**src/rtl/controle_varredura_matriz_pkg.sv**
```systemverilog
// Shared definitions for the LED matrix scan controller.
//   estado_t        : scan FSM state encoding (VARRE = scanning, APAGA = blanking slot)
//   LARGURA_COLUNAS : column bits per pattern decoder
package controle_varredura_matriz_pkg;

   typedef enum logic {
      VARRE = 1'b0,
      APAGA = 1'b1
   } estado_t;

   localparam int unsigned LARGURA_COLUNAS = 5;

endpackage

```
**src/rtl/divisor_varredura.sv**
```systemverilog
// Prescaler: free-running counter 0..DIV-1 that wraps and flags the last count.
// Ports:
//   clk  : system clock
//   rst  : asynchronous, active-high reset (counter back to 0)
//   tick : high for one clk while the counter sits at DIV-1
module divisor_varredura #(
   parameter int unsigned DIV = 1000
) (
   input  logic clk,
   input  logic rst,
   output logic tick
);

   localparam int unsigned LARGURA = $clog2(DIV);

   logic [LARGURA-1:0] contagem;

   assign tick = (contagem == LARGURA'(DIV - 1));

   always_ff @(posedge clk or posedge rst) begin
      if (rst) begin
         contagem <= '0;
      end else if (tick) begin
         contagem <= '0;
      end else begin
         contagem <= contagem + 1'b1;
      end
   end

endmodule

```
**src/rtl/controle_varredura_matriz.sv**
```systemverilog
// Scan controller for a 5x7 LED matrix. Walks the row counter, drives one-hot row
// enables, muxes the selected pattern decoder onto the columns and switches patterns
// only at frame boundaries, inserting one blank row slot on every change.
// Ports:
//   clk, rst        : clock, asynchronous active-high reset
//   modo_auto       : 1 = rotate patterns every FRAMES_AUTO frames, 0 = follow sel_quadro
//   sel_quadro      : requested pattern in manual mode (clamped to NUM_QUADROS-1)
//   quadros_colunas : concatenated decoder outputs, quadro k at [5k+4:5k]
//   contador        : row index fed to the decoders
//   linhas          : one-hot row enable (all zero while blanking)
//   colunas         : column drive (all zero while blanking)
//   quadro_ativo    : pattern being displayed
//   fim_quadro      : one-clk pulse per completed frame
module controle_varredura_matriz
   import controle_varredura_matriz_pkg::*;
#(
   parameter int unsigned DIV         = 1000,
   parameter int unsigned NUM_LINHAS  = 7,
   parameter int unsigned NUM_QUADROS = 4,
   parameter int unsigned FRAMES_AUTO = 50
) (
   input  logic                                   clk,
   input  logic                                   rst,
   input  logic                                   modo_auto,
   input  logic [1:0]                             sel_quadro,
   input  logic [LARGURA_COLUNAS*NUM_QUADROS-1:0] quadros_colunas,
   output logic [2:0]                             contador,
   output logic [NUM_LINHAS-1:0]                  linhas,
   output logic [LARGURA_COLUNAS-1:0]             colunas,
   output logic [1:0]                             quadro_ativo,
   output logic                                   fim_quadro
);

   localparam int unsigned LARGURA_FRAMES = $clog2(FRAMES_AUTO + 1);
   localparam logic [2:0] ULTIMA_LINHA = 3'(NUM_LINHAS - 1);
   localparam logic [1:0] ULTIMO_QUADRO = 2'(NUM_QUADROS - 1);
   localparam logic [LARGURA_FRAMES-1:0] ULTIMO_FRAME = LARGURA_FRAMES'(FRAMES_AUTO - 1);

   estado_t                   estado;
   logic                      tick;
   logic [LARGURA_FRAMES-1:0] cont_frames;
   logic                      modo_auto_q;
   logic                      fim_rodizio;
   logic [1:0]                prox;

   divisor_varredura #(
      .DIV(DIV)
   ) u_divisor (
      .clk (clk),
      .rst (rst),
      .tick(tick)
   );

   // Pattern to show in the next frame; only consumed at a frame boundary.
   always_comb begin
      fim_rodizio = modo_auto && (cont_frames == ULTIMO_FRAME);
      if (modo_auto) begin
         if (fim_rodizio) begin
            prox = (quadro_ativo == ULTIMO_QUADRO) ? 2'd0 : quadro_ativo + 2'd1;
         end else begin
            prox = quadro_ativo;
         end
      end else begin
         prox = (sel_quadro > ULTIMO_QUADRO) ? ULTIMO_QUADRO : sel_quadro;
      end
   end

   always_ff @(posedge clk or posedge rst) begin
      if (rst) begin
         estado       <= VARRE;
         contador     <= 3'd0;
         quadro_ativo <= 2'd0;
         cont_frames  <= '0;
         modo_auto_q  <= 1'b0;
         fim_quadro   <= 1'b0;
      end else begin
         fim_quadro  <= 1'b0;
         modo_auto_q <= modo_auto;
         if (tick) begin
            case (estado)
               VARRE: begin
                  if (contador == ULTIMA_LINHA) begin
                     fim_quadro <= 1'b1;
                     contador   <= 3'd0;
                     if (modo_auto) begin
                        cont_frames <= fim_rodizio ? '0 : cont_frames + 1'b1;
                     end
                     if (prox != quadro_ativo) begin
                        quadro_ativo <= prox;
                        estado       <= APAGA;
                     end
                  end else begin
                     contador <= contador + 3'd1;
                  end
               end
               APAGA: begin
                  estado   <= VARRE;
                  contador <= 3'd0;
               end
            endcase
         end
         // Frame count is only meaningful in auto mode and restarts on any mode change.
         if (!modo_auto || (modo_auto != modo_auto_q)) begin
            cont_frames <= '0;
         end
      end
   end

   always_comb begin
      linhas  = '0;
      colunas = '0;
      if (estado == VARRE) begin
         for (int i = 0; i < NUM_LINHAS; i++) begin
            linhas[i] = (contador == 3'(i));
         end
         for (int k = 0; k < NUM_QUADROS; k++) begin
            if (quadro_ativo == 2'(k)) begin
               colunas = quadros_colunas[k*LARGURA_COLUNAS +: LARGURA_COLUNAS];
            end
         end
      end
   end

endmodule

```
**config.mk**
```make
export PLATFORM = ihp-sg13g2
export DESIGN_NAME = controle_varredura_matriz
export DESIGN_NICKNAME = d
export VERILOG_FILES = /design/src/rtl/controle_varredura_matriz_pkg.sv /design/src/rtl/divisor_varredura.sv /design/src/rtl/controle_varredura_matriz.sv
export SDC_FILE = /design/constraint.sdc
export NUM_CORES = 1
export LEC_CHECK = 0
export BUFFER_PORTS_ARGS = -buffer_cell sg13g2_buf_2
export CAP_MARGIN = 40
export CORE_MARGIN = 24
export CORE_UTILIZATION = 40
export DETAILED_ROUTE_END_ITERATION = 6
export PLACE_DENSITY = 0.62
export SLEW_MARGIN = 5
export SYNTH_ARGS = -nofsm -noshare
export SYNTH_HDL_FRONTEND = slang
export SYNTH_SLANG_ARGS = --single-unit
```
**constraint.sdc**
```tcl
create_clock -name clk -period 1.7 [get_ports clk]
set_input_delay 0.34 -clock clk [delete_from_list [all_inputs] [get_ports clk]]
set_output_delay 0.34 -clock clk [all_outputs]
set_load 0.05 [all_outputs]
```
Yosys cells after proc, flatten, opt, wreduce, memory -nomap -nowiden
Cells that the tools add are included.
Word-level totals
  bits in registers: 24
  input port bits: 25
  output and inout bits: 18
  logic and storage cells: 60
Cells by class
  add/sub/neg operators: 4
  equality and inequality tests: 14
  muxes and demuxes: 24
  bitwise gates (word level): 1
  reductions and logical operators: 10
Operators by type and width (count)
  2-to-1 mux 6 bit: 6
  2-to-1 mux 5 bit: 5
  adder 10 x 1 -> 10 bit, second input constant: 1
  == test 10 bit, second input constant: 1
  2-to-1 mux 10 bit: 1
  == test 3 bit, second input constant: 3
  AND reduction 4 bit: 2
  2-to-1 mux 7 bit: 1
  adder 6 x 1 -> 6 bit, second input constant: 1
  == test 3 x 2 -> 1 bit, second input constant: 2
  == test 6 bit, second input constant: 1
  2-to-1 mux 2 bit: 3
  case mux 3 bit (2 select lines): 1
  nonzero test 2 bit: 3
  2-to-1 mux 1 bit: 5
  == test 2 bit, second input constant: 2
  adder 3 x 1 -> 3 bit, second input constant: 1
  == test 3 x 1 -> 1 bit, second input constant: 1
  logical NOT 3 bit: 1
  2-to-1 mux 3 bit: 1
  adder 2 x 1 -> 2 bit, second input constant: 1
  == test 2 x 1 -> 1 bit, second input constant: 1
  logical NOT 2 bit: 1
  != test 2 x 1 -> 1 bit, second input constant: 1
  7 further kinds: 7

Longest topological paths before layout
Gate-level depths: netlist of the first run.
  word-level depth: 8
  gate-level depth with buffers: 6
  depth with buffers taken out: 5

Cells and area by module
Synthesis of the first run repeated with hierarchy kept, for this count alone.
Second synthesis, totals
  cell total of the unflattened synthesis: 164
  area total of the unflattened synthesis: 2690.7 sq um
By module, submodules not included
  controle_varredura_matriz: instances 1, cells each 105, area an instance 1729.0 sq um, sequential area each 685.8 sq um
  divisor_varredura: instances 1, cells each 59, area an instance 961.6 sq um, sequential area each 489.9 sq um

Least setup slack after synthesis of the first run
No wires, ideal clock.
  path kind: register to register
  start: reg contador[1]
  end: reg contador[2]
  library setup time: 119 ps
  data arrival time: 1484 ps
  required time: 1581 ps
  path slack: 98 ps
  stages on the path, launching flop included: 5
  buffers on the path: 0
  clock period less this slack: 1602 ps
  cells stage by stage: dfrbpq_1 -> inv_1 -> nor4_1 -> and2_1 -> a21o_1
Between the ends
  cells in the longest elaborated chain, start to end: 3
  elaborated cells on any way between the ends: 4
  classes of those cells: add/sub (1); eq/ne (1); mux (2)
RTL lines
  start: declaration: line controle_varredura_matriz.sv:27  | output logic [2:0] contador,
  start signal: assignment: line controle_varredura_matriz.sv:93  | contador <= contador + 3'd1;
  adder 3 x 1 -> 3 bit / == test 3 bit (equally long branches): line controle_varredura_matriz.sv:93, controle_varredura_matriz.sv:82
  2-to-1 mux 3 bit *: line controle_varredura_matriz.sv:82  | if (contador == ULTIMA_LINHA) begin
  case mux 3 bit (2 select lines) *: line controle_varredura_matriz.sv:80  | case (estado)
Mark *: on every way between the ends. The rest lies on a longest branch, timed or not.
A chain may end at the register's enable or synchronous reset.

Worst setup path in the final report of the first run
  start: reg quadro_ativo[1]
  end: out colunas[0]
Between the ends
  cells in the longest elaborated chain, start to end: 6
  elaborated cells on any way between the ends: 9
  classes of those cells: eq/ne (3); mux (5); reduce/logical (1)
RTL lines
  start: declaration: line controle_varredura_matriz.sv:30  | output logic [1:0] quadro_ativo,
  start signal: assignment: line controle_varredura_matriz.sv:89  | quadro_ativo <= prox;
  logical NOT 2 bit: line controle_varredura_matriz.sv:117  | if (quadro_ativo == 2'(k)) begin
  2-to-1 mux 5 bit (3 in series): line controle_varredura_matriz.sv:117
  2-to-1 mux 5 bit *: line controle_varredura_matriz.sv:117
  2-to-1 mux 5 bit *: line controle_varredura_matriz.sv:112  | if (estado == VARRE) begin
  end: declaration: line controle_varredura_matriz.sv:29  | output logic [LARGURA_COLUNAS-1:0] colunas,
Marks and branches as above.

==> results of run 1 <==
-- cell type report --
cell class	count	area (um2)
Timing Repair Buffer	51	446
Inverter	11	59.9
Clock buffer	5	72.6
Sequential cell	24	1180
Multi-Input combinational cell	102	1200
Fill cell	353	2960
-- stage by stage --
step | hold slack (ps) | instance area, um2 | total power [mW] | worst slack (ps)
floorplan | 268 | 2480 | 0.784 | 97.5
global placement | 281 | 2880 | 0.809 | 460
detailed placement | 285 | 2880 | 0.810 | 412
CTS | 275 | 2950 | 1.04 | 288
global route | 268 | 2950 | 1.06 | 173
finish | 284 | 2950 | 1.03 | 305
-- synthesized netlist by cell type, types with 4 or more instances --
cell type / n
dfrbpq_1: 24
a21oi_1: 6
nand3_1: 7
o21ai_1: 10
nor2_1: 12
mux4_1: 5
nor2b_1: 7
and2_1: 4
nand2b_1: 7
inv_1: 11
xor2_1: 6
nor3_1: 4
nand2_1: 8
xnor2_1: 6
-- critical path, stage by stage, from the launching register on --
cell and delay [ps]:
dfrbpq_1 350, mux4_1 300, nor2b_1 80, buf_2 140
-- power groups by stage --
stage	logic, mW	clock network [mW]	registers [mW]
2_1_floorplan	0.0221	0	0.762
4_1_cts	0.0498	0.234	0.751
3_5_place_dp	0.0497	0	0.761
3_3_place_gp	0.0482	0	0.761
6_report	0.0496	0.226	0.751
5_1_grt	0.0534	0.254	0.750
-- cell families after synthesis --
| family | synth area share |
|---|---|
| AND/OR/NAND/NOR | 0.242 |
| flip-flops | 0.474 |
| AO/OA/AOI/OAI | 0.0798 |
| buffers and inverters | 0.0425 |
| XOR/XNOR | 0.0703 |
| multiplexers | 0.0915 |
-- worst paths after layout --
| kind | start | cells after the start | end |
|---|---|---|---|
| max in group asynchronous | rst | 3 | estado |
| min in group asynchronous | rst | 2 | cont_frames[3] |
| setup reg to reg | u_divisor.contagem[0] | 6 | contador[0] |
| hold reg to reg | u_divisor.contagem[4] | 1 | u_divisor.contagem[4] |
| hold / removal | modo_auto | 1 | modo_auto_q |
| setup / recovery | quadro_ativo[1] | 3 | colunas[0] |
-- flip-flops by register name (all words and copies together) (netlist names) --
signal,cells
u_divisor.contagem,10
cont_frames,6
contador,3
quadro_ativo,2
estado,1
fim_quadro,1
modo_auto_q,1
-- routing by layer --
layer	vias up	global-route usage
Metal1	621	-
Metal2	548	0.127
Metal3	33	0.0649
Metal4	0	0
Metal5	-	0
==> impl_results.rst, run 1 <==
.. list-table::
   :header-rows: 1

   * - Metric
     - Value
   * - Total Routing Usage GR
     - 0.0462
   * - Status
     - finished, final reports clean
   * - Mean cell area of the mapped netlist
     - 17.6 um2
   * - Number of pins with negative max-slew slack in the final report
     - 0
   * - Metal2 wire length
     - 2.93 mm
   * - Topmost layer with routed signal wires
     - Metal4
   * - Drt total wl
     - 5.19 mm
   * - Final ANT Viol Nets
     - 0
   * - Combinational Power Share
     - 0.048
   * - Number of DRC violations after detailed routing
     - 0
   * - Start-to-end type of the worst setup path
     - flop to primary output
   * - Cell Int Power
     - 0.886 mW
   * - Die Area
     - 16100 um2
   * - P&R area growth vs syn
     - 19.1%
   * - Worst setup skew after layout
     - 5.45 ps
   * - Peak supply drop
     - 2.71 mV
   * - Via count of the first global-routing pass
     - 1193
   * - Largest area contributor in the netlist
     - dfrbpq_1
   * - Die X
     - 127 um
   * - Unrepaired setup endpoints after global routing
     - no
   * - Crit path DAT
     - 1060 ps
   * - Psw
     - 0.141 mW
   * - TritonCTS clock tree
     - done
   * - Number of H-tree branching levels
     - 2
   * - Cells taking the most area after synthesis
     - dfrbpq_1, mux4_1, o21ai_1
   * - Area of the core
     - 5910 um2
   * - Number of nets in the layout
     - 220
   * - Netlist area before placement
     - 2480 um2
   * - Drt initial violations
     - 84
   * - Setup_tns
     - 0 ps
   * - Achievable Freq
     - 0.717 GHz
   * - Final critical-path required period
     - 1400 ps
   * - Net count after synthesis
     - 166
   * - Final setup violation count
     - 0
   * - Share of layout cells above drive strength 1
     - 0.259
   * - Post-synth top flop
     - dfrbpq_1
   * - Drt pass-1 iters
     - 4
   * - Slew at the pin closest to its max-slew limit
     - 273 ps
   * - Setup slack of the worst register-to-register path
     - 390 ps
   * - HPWL Detailed
     - 4.17 mm
   * - Total of buffers placed on input and output ports
     - 42
   * - Critical Path RT
     - 1360 ps
   * - Detail-routed via count per cell
     - 6.23
   * - Number of buffers added by the clock tree synthesis step
     - 5
   * - I/O pins
     - 43
   * - Routability cong.
     - 0.530
   * - Worst Setup Start Kind
     - flop
   * - Number of hold violations in the final report
     - 0
   * - Final routed wire length divided by cell count
     - 26.9 um
   * - Standby leakage power
     - 197 nW
   * - Cell at the root of the clock tree
     - buf_4
   * - Via total after detailed routing
     - 1202
   * - Pins over their fanout limit
     - 0
   * - Top library cells by usage in the layout, fill and taps aside
     - buf_2, dfrbpq_1, nor2_1, inv_1, o21ai_1
   * - Clock share of power
     - 0.220
   * - Overflow left after global routing
     - 0
   * - Fraction of power spent switching nets
     - 0.137
   * - Clock-pin transition on the worst setup and hold timing paths
     - 40 ps
   * - Number of buffers added for setup after CTS
     - 0
   * - Proportion of netlist area held by the largest area contributor
     - 0.474
   * - Number of warnings reported in the yosys synthesis log
     - 1
   * - Insertion delay to the later sink of the worst-skew pair
     - 190 ps
   * - Class of the worst hold path
     - primary input to flop
   * - Total power density per cell area
     - 348 nW/um2
   * - Placement Rows
     - 20
   * - Most common cell after layout, fill and taps aside
     - buf_2
   * - Routed length on Metal3
     - 2.05 mm
   * - CTS Buffer Depth
     - 2
   * - Seq cells post-synth
     - 24
   * - Tap cells
     - 0
   * - Die Ht
     - 127 um
   * - Final period util
     - 0.821
   * - Number of hold buffers added after cts
     - 0
   * - Final cell count without fillers
     - 193
   * - Antenna violations before repair
     - 0
   * - Sequential cell area fraction in the yosys report
     - 0.474
   * - Global-route wire length before repair
     - 8.03 mm
   * - Max-capacitance violation count
     - 0
   * - Crit Path Max Fanout
     - 7
   * - Number of library cell types mapped by synthesis
     - 27
   * - Relative max-transition margin
     - 0.891
   * - DR WL Metal4
     - 211 um
   * - Final cell utilization of the core
     - 0.499
   * - Pin count of the biggest net entering global routing
     - 9
   * - Endpoint kind of the worst setup timing path
     - primary output
   * - Power share of the sequential group
     - 0.731
   * - Starting density of the core
     - 0.419
   * - Count of mapped cells out of synthesis
     - 141
   * - Diodes inserted
     - 0
   * - Placed insts
     - 188
   * - Number of gates resized after cts
     - 0
   * - Total number of clock tree sinks
     - 24
Power figures use the tool's default switching activity.
==> run 2: changes to the inputs <==
Settings changed: ABC_AREA set to 1.
Clock period 1.7 ns to 1.4 ns, I/O delays scaled along.
==> run 2 against run 1 <==
  * Final cell count up 24%
  * Sequential power is 21% higher
  * Via count up 9.2%
  * Non-clock buffer count unchanged
  * Die area increased by 1.1%
  * Core utilization grew 1.5 points
  * Critical path type unchanged
==> impl_results.rst, run 2 <==
.. list-table::
   :header-rows: 1

   * - Metric
     - Value
   * - Total Routing Usage GR
     - 0.0464 (+0.000173)
   * - Total number of clock tree sinks
     - 24 (unchanged)
   * - Mean cell area of the mapped netlist
     - 13.6 um2 (-23%)
   * - Setup_tns
     - 0 ps (unchanged)
   * - Worst R2R Path Depth
     - 8 (+2)
   * - Die X
     - 127 um (+0.56%)
   * - HPWL Detailed
     - 4.38 mm (+5.0%)
   * - Insertion delay to the later sink of the worst-skew pair
     - 190 ps (about the same)
   * - Final routed wire length divided by cell count
     - 21.7 um (-19%)
   * - Worst setup path startpoint
     - quadro_ativo[0]
   * - Flip-flop count of the largest register, all copies and words added
     - 10 (unchanged)
   * - Setup slack of the worst register-to-register path
     - 190 ps (-200 ps)
   * - Final setup violation count
     - 0 (unchanged)
   * - Total power density per cell area
     - 406 nW/um2 (+17%)
   * - Metal2 wire length
     - 2.79 mm (-4.8%)
   * - Worst Setup Start Kind
     - flop
   * - Topmost layer with routed signal wires
     - Metal4
   * - Standard cell with the maximum stage delay on the critical path
     - dfrbpq_2
   * - Largest area contributor in the netlist
     - dfrbpq_1
   * - Cell at the root of the clock tree
     - buf_4
   * - Endpoint kind of the worst setup timing path
     - primary output
   * - Drt total wl
     - 5.19 mm (+0.12%)
   * - Drt initial violations
     - 59 (-30%)
   * - Top reg by flops
     - u_divisor.contagem
   * - Number of H-tree branching levels
     - 2 (unchanged)
   * - Standby leakage power
     - 190 nW (-3.8%)
   * - Overflow left after global routing
     - 0 (unchanged)
   * - Crit Path Max Fanout
     - 7 (unchanged)
   * - I/O pins
     - 43 (unchanged)
   * - Tap cells
     - 0 (unchanged)
   * - Post-synth top flop
     - dfrbpq_1
   * - Sequential cell area fraction in the yosys report
     - 0.466 (-0.00853)
   * - Worst setup skew after layout
     - 2.80 ps (-2.65 ps)
   * - Number of DRC violations after detailed routing
     - 0 (unchanged)
   * - Routability cong.
     - 0.607 (+15%)
   * - Most frequent cell after synthesis
     - nor2_1
   * - Final period util
     - 0.933
   * - Post-route cell area
     - 3080 um2 (+4.2%)
   * - Total of buffers placed on input and output ports
     - 42 (unchanged)
   * - Crit path DAT
     - 1030 ps (-30 ps)
   * - DR WL Metal4
     - 5 um (-98%)
   * - Placed insts
     - 233 (+24%)
   * - Ordered list of cells on the worst path
     - buf_4 > nor2_2 > a221oi_1 > nor2_2 > buf_4
   * - Most common cell after layout, fill and taps aside
     - buf_2
   * - Achievable Freq
     - 0.766 GHz
   * - Global-route wire length before repair
     - 8.44 mm (+5.1%)
   * - Routed length on Metal3
     - 2.40 mm (+17%)
   * - Number of nets in the layout
     - 266 (+21%)
   * - Unrepaired setup endpoints after global routing
     - no
   * - Reg-to-Reg Start
     - u_divisor.contagem[0]
   * - Placed cell area
     - 2960 um2 (+2.8%)
   * - Drt pass-1 iters
     - 4 (unchanged)
   * - Detail-routed via count per cell
     - 5.49 (-12%)
   * - Status
     - finished, final reports clean
   * - Number of hold buffers added after cts
     - 0 (unchanged)
   * - Proportion of netlist area held by the largest area contributor
     - 0.466 (-0.00853)
   * - Number of library cell types mapped by synthesis
     - 25 (-7.4%)
   * - Number of pins with negative max-slew slack in the final report
     - 0 (unchanged)
   * - Diodes inserted
     - 0 (unchanged)
   * - Max-capacitance violation count
     - 0 (unchanged)
   * - Final critical-path required period
     - 1310 ps
   * - Maximum cell stage delay along the critical path
     - 240 ps (-110 ps)
   * - Clock-pin transition on the worst setup and hold timing paths
     - 40 ps (about the same)
   * - Area of the core
     - 5990 um2 (+1.2%)
   * - CP endpoint
     - colunas[0]
   * - Pins over their fanout limit
     - 0 (unchanged)
   * - Die Area
     - 16200 um2 (+1.1%)
   * - Starting density of the core
     - 0.422 (+0.00250)
   * - Cells taking the most area after synthesis
     - dfrbpq_1, nor2_1, nand2_1
   * - Hold Crit Depth
     - 1 (unchanged)
   * - Critical Path RT
     - 1120 ps (-240 ps)
   * - Number of buffers added by the clock tree synthesis step
     - 5 (unchanged)
   * - Class of the worst hold path
     - primary input to flop
   * - Placement Rows
     - 20 (unchanged)
   * - Die Ht
     - 127 um (+0.56%)
   * - Number of hold violations in the final report
     - 0 (unchanged)
   * - Pin count of the biggest net entering global routing
     - 9 (unchanged)
   * - Number of warnings reported in the yosys synthesis log
     - 1 (unchanged)
   * - Seq cells post-synth
     - 24 (unchanged)
   * - Commonest cells in the netlist
     - nor2_1, nand2_1, inv_1
   * - Final ANT Viol Nets
     - 0 (unchanged)
   * - Slew at the pin closest to its max-slew limit
     - 228 ps (-44.7 ps)
   * - Share of layout cells above drive strength 1
     - 0.285 (+0.0255)
   * - Start-to-end type of the worst setup path
     - flop to primary output
   * - Destination of the worst register-to-register timing path
     - cont_frames[5]
   * - TritonCTS clock tree
     - done
   * - Netlist area before placement
     - 2520 um2 (+1.8%)
   * - Net count after synthesis
     - 211 (+27%)
   * - Via count of the first global-routing pass
     - 1392 (+17%)
   * - Top Registers
     - u_divisor.contagem: 10 flops, cont_frames: 6 flops, contador: 3 flops
   * - Peak supply drop
     - 10.6 mV (+290%)
   * - P&R area growth vs syn
     - 21.9%
   * - Count of mapped cells out of synthesis
     - 186 (+32%)
   * - Antenna violations before repair
     - 0 (unchanged)
   * - CTS Buffer Depth
     - 2 (unchanged)
   * - Relative max-transition margin
     - 0.909 (+0.0178)
   * - Top library cells by usage in the layout, fill and taps aside
     - buf_2, nand2_1, inv_1, nor2_1, dfrbpq_1
   * - Final cell count without fillers
     - 239 (+24%)
   * - Via total after detailed routing
     - 1312 (+9.2%)
[run 2: cell count changes in the layout (fill, tap and decap cells not counted), sizes merged, moves of 4 or more]
cell | before | now
a21oi | 6 | 14
a221oi | 1 | 5
inv | 11 | 28
mux4 | 5 | 0
nand2 | 9 | 30
nand2b | 7 | 2
nor2 | 12 | 33
nor2b | 7 | 3
nor3 | 4 | 14
xor2 | 6 | 1
[run 2: kinds of logic (layout without fill, tap and decap cells)]
kind of cell / Yosys count / count (layout) / synth area share
AND/OR/NAND/NOR: 98 / 98 / 0.315
XOR/XNOR: 4 / 4 / 0.0230
AO/OA/AOI/OAI: 28 / 28 / 0.114
buffers and inverters: 31 / 84 / 0.0748
multiplexers: 1 / 1 / 0.00791
flip-flops: 24 / 24 / 0.466
[run 2: critical path, delay by kind of cell (launching register included)]
kind	cells	cell delay, ps
flip-flops	1	240
buffers and inverters	2	240
AND/OR/NAND/NOR	2	120
AO/OA/AOI/OAI	1	230
[run 2: worst min-delay path by stage]
stage                     slack [ps]                  start                     to
final                            220              modo_auto            modo_auto_q
after global routing             210              modo_auto            modo_auto_q
after CTS                        210              modo_auto            modo_auto_q
after detailed placement         280  u_divisor.contagem[1]  u_divisor.contagem[1]
after global placement           280  u_divisor.contagem[1]  u_divisor.contagem[1]
after floorplan                  260  u_divisor.contagem[0]  u_divisor.contagem[0]
[run 2: power breakdown]
| group | internal [mW] | switching (mW) |
|---|---|---|
| logic | 0.0329 | 0.0375 |
| registers | 0.908 | 0.00216 |
| clock network | 0.131 | 0.135 |
| total | 1.07 | 0.175 |
[run 2: final cells by class]
type	count	area, um2
sequential	24	1180
multi-input combinational	131	1200
inverter	28	161
fill	387	2910
timing repair buffer	51	466
clock buffer	5	72.6
[run 2: layer usage]
metal,vias to the layer above,global-route usage
Metal2,575,0.115
Metal4,0,0
Metal5,-,0
Metal3,4,0.0749
Metal1,733,-
[run 2: repair_timing]
| action | 4_1_cts | 5_1_grt |
|---|---|---|
| setup endpoints to repair | 5 | 5 |
| gates cloned | 0 | 0 |
| pin swaps | 2 | 2 |
| gates resized for setup | 4 | 6 |
| setup buffers | 0 | 1 |
[run 2: through the flow]
step | setup WS, ps | utilization | total power, mW | hold slack [ps]
finish | 93.8 | 0.514 | 1.25 | 215
global route | 1.97 | 0.514 | 1.29 | 206
CTS | 29.0 | 0.508 | 1.26 | 210
detailed placement | 139 | 0.495 | 0.989 | 280
global placement | 114 | 0.495 | 0.989 | 279
floorplan | -1.53 | - | 0.955 | 259
==> run 3: changes to the inputs <==
Settings changed: ABC_AREA 1 to unset, HOLD_SLACK_MARGIN set to 0.05.
==> run 3 against run 2 <==
  * Routed wire length grew 2.5%
  * Worst setup slack gained 51 ps
  * Non-clock buffer count grew 2
  * Cell area decreased by 2.2%
  * Fmax is 4.1% higher
  * Clock skew increased by 4.8 ps
  * First-iteration DRC count up 29%
  * Die area is 1.1% lower
  * Clock power rose by 3%
  * Sequential cell count is the same
  * Power rose by 0.35%
  * Sequential power is essentially flat
  * Largest cell class unchanged
  * Largest power group unchanged
  * Highest routed layer unchanged
==> impl_results.rst, run 3 (same netlist as run 1, synthesis figures left out) <==
.. list-table::
   :header-rows: 1

   * - Metric
     - Value
   * - Setup slack of the worst register-to-register path
     - 140 ps (-50 ps)
   * - Peak supply drop
     - 3.54 mV (-67%)
   * - Overflow left after global routing
     - 0 (unchanged)
   * - Start-to-end type of the worst setup path
     - flop to flop
   * - Total power density per cell area
     - 416 nW/um2 (+2.6%)
   * - Final ANT Viol Nets
     - 0 (unchanged)
   * - Number of buffers added by the clock tree synthesis step
     - 5 (unchanged)
   * - Final critical-path required period
     - 1260 ps (-51.2 ps)
   * - Max-capacitance violation count
     - 0 (unchanged)
   * - Detail-routed via count per cell
     - 5.92 (+7.8%)
   * - Unrepaired setup endpoints after global routing
     - yes
   * - Metal2 wire length
     - 3.25 mm (+16%)
   * - Worst Setup Start Kind
     - flop
   * - Diodes inserted
     - 0 (unchanged)
   * - P&R area growth vs syn
     - 21.4%
   * - Startpoint of the most critical hold path
     - modo_auto
   * - Cell Int Power
     - 1.08 mW (+0.72%)
   * - Status
     - finished, final reports clean
   * - Ordered list of cells on the worst path
     - nand4_1 > nor4_2 > buf_2 > nand2b_1 > a21oi_1 > mux2_1
   * - Die X
     - 127 um (-0.56%)
   * - Number of hold buffers added after cts
     - 0 (unchanged)
   * - Drt total wl
     - 5.32 mm (+2.5%)
   * - Final cell count without fillers
     - 195 (-18%)
   * - Crit path DAT
     - 1340 ps (+310 ps)
   * - Area of the core
     - 5910 um2 (-1.2%)
   * - Routed length on Metal3
     - 2.05 mm (-14%)
   * - Number of nets in the layout
     - 222 (-17%)
   * - Worst R2R Path Depth
     - 6 (-2)
   * - Total number of clock tree sinks
     - 24 (unchanged)
   * - Maximum cell stage delay along the critical path
     - 280 ps (+40 ps)
   * - Placement Rows
     - 20 (unchanged)
   * - Psw
     - 0.172 mW (-1.9%)
   * - Worst setup skew after layout
     - 7.62 ps (+4.82 ps)
   * - Starting density of the core
     - 0.419 (-0.00250)
   * - Endpoint kind of the worst setup timing path
     - flop
   * - Combinational Power Share
     - 0.051 (-0.005)
   * - Final setup violation count
     - 0 (unchanged)
   * - Pin count of the biggest net entering global routing
     - 9 (unchanged)
   * - Insertion delay to the later sink of the worst-skew pair
     - 200 ps (about the same)
   * - CP endpoint
     - contador[0]
   * - I/O pins
     - 43 (unchanged)
   * - Relative max-transition margin
     - 0.890 (-0.0193)
   * - Flip-flop count of the largest register, all copies and words added
     - 10 (unchanged)
   * - Power share of the sequential group
     - 0.730 (about the same)
   * - Via total after detailed routing
     - 1154 (-12%)
   * - Setup_tns
     - 0 ps (unchanged)
   * - Worst setup path startpoint
     - u_divisor.contagem[5]
   * - Clock share of power
     - 0.220 (+0.006)
   * - HPWL Detailed
     - 4.48 mm (+2.2%)
   * - CTS Buffer Depth
     - 2 (unchanged)
   * - Die Area
     - 16100 um2 (-1.1%)
   * - Total Routing Usage GR
     - 0.0493 (+0.00295)
   * - Number of DRC violations after detailed routing
     - 0 (unchanged)
   * - Number of hold violations in the final report
     - 0 (unchanged)
   * - Critical Path RT
     - 1480 ps (+360 ps)
   * - Power after layout
     - 1.25 mW (+0.35%)
   * - Antenna violations before repair
     - 0 (unchanged)
   * - Drt pass-1 iters
     - 4 (unchanged)
   * - Final routed wire length divided by cell count
     - 27.3 um (+26%)
   * - DR WL Metal4
     - 22 um (+340%)
   * - Share of layout cells above drive strength 1
     - 0.308 (+0.0232)
   * - Final period util
     - 0.896 (-0.0366)
   * - Fraction of power spent switching nets
     - 0.137 (-0.00315)
   * - Via count of the first global-routing pass
     - 1263 (-9.3%)
   * - Pins over their fanout limit
     - 0 (unchanged)
   * - Total of buffers placed on input and output ports
     - 42 (unchanged)
   * - Global-route wire length before repair
     - 8.55 mm (+1.3%)
   * - Drt initial violations
     - 76 (+29%)
   * - Slew at the pin closest to its max-slew limit
     - 276 ps (+48.3 ps)
   * - Achievable Freq
     - 0.797 GHz (+4.1%)
   * - Standby leakage power
     - 193 nW (+1.8%)
   * - Placed insts
     - 190 (-18%)
   * - Tap cells
     - 0 (unchanged)
   * - Number of buffers added for setup after CTS
     - 0 (unchanged)
   * - Reg-to-Reg Start
     - u_divisor.contagem[5]
   * - Clock-pin transition on the worst setup and hold timing paths
     - 50 ps (about the same)
   * - Most common cell after layout, fill and taps aside
     - buf_2
   * - Number of H-tree branching levels
     - 2 (unchanged)
   * - Top library cells by usage in the layout, fill and taps aside
     - buf_2, dfrbpq_1, inv_1, nor2_1
   * - TritonCTS clock tree
     - done
   * - Standard cell with the maximum stage delay on the critical path
     - nor4_2
   * - Top Registers
     - u_divisor.contagem: 10 flops, cont_frames: 6 flops, contador: 3 flops
   * - Class of the worst hold path
     - primary input to flop
   * - Die Ht
     - 127 um (-0.56%)
   * - Top reg by flops
     - u_divisor.contagem
   * - Cell at the root of the clock tree
     - buf_4
   * - Final cell utilization of the core
     - 0.509 (-0.00505)
   * - Crit Path Max Fanout
     - 8 (+1)
   * - Routability cong.
     - 0.542 (-11%)
   * - Destination of the worst register-to-register timing path
     - contador[0]
   * - Number of pins with negative max-slew slack in the final report
     - 0 (unchanged)
## run 3: worst min-delay path by stage
stage                            end  cells past startpoint
2_1_floorplan  u_divisor.contagem[4]                      1
3_3_place_gp   u_divisor.contagem[0]                      1
3_5_place_dp   u_divisor.contagem[4]                      1
4_1_cts                  modo_auto_q                      1
5_1_grt                  modo_auto_q                      1
6_report                 modo_auto_q                      1
## run 3: critical path, delay by kind of cell, from the launching register on
kind            cells  cell delay [ps]
mux                 1              100
buf+inv             1              190
flops               1              230
simple gates        3              540
compound gates      1               80
## run 3: layer usage
| metal | vias to the layer above | part of all wire | track usage |
|---|---|---|---|
| Metal5 | - | 0 | 0 |
| Metal4 | 0 | 0.0041 | 0 |
| Metal3 | 5 | 0.39 | 0.0692 |
| Metal2 | 526 | 0.61 | 0.136 |
| Metal1 | 623 | - | - |
## run 3: layout make-up
cell class	instances	area, um2
repair buffers	53	463
inverters	11	59.9
fillers	355	2910
multi-input cells	102	1240
clock buffers	5	72.6
flip-flops and latches	24	1180
## run 3: through the flow
stage                     hold WS, ps  instance area (um2)  worst slack [ps]
final                             222                 3010               145
after global placement            283                 2930               164
after floorplan                   268                 2510              40.2
after detailed placement          286                 2930               105
after global routing              210                 3010             -2.01
after CTS                         215                 3000              22.5
## run 3: power groups by stage
stage | Clock, mW | Sequential, mW | Combinational, mW
after global routing | 0.312 | 0.912 | 0.0695
after detailed placement | 0 | 0.924 | 0.0644
after floorplan | 0 | 0.925 | 0.0301
after global placement | 0 | 0.924 | 0.0629
final | 0.275 | 0.913 | 0.0637
after CTS | 0.281 | 0.913 | 0.0644
## run 3: timing repair
item                                    CTS  global route
endpoints found under the hold margin     0             0
gates resized for setup                   0             3
endpoints found under the setup margin    0             8
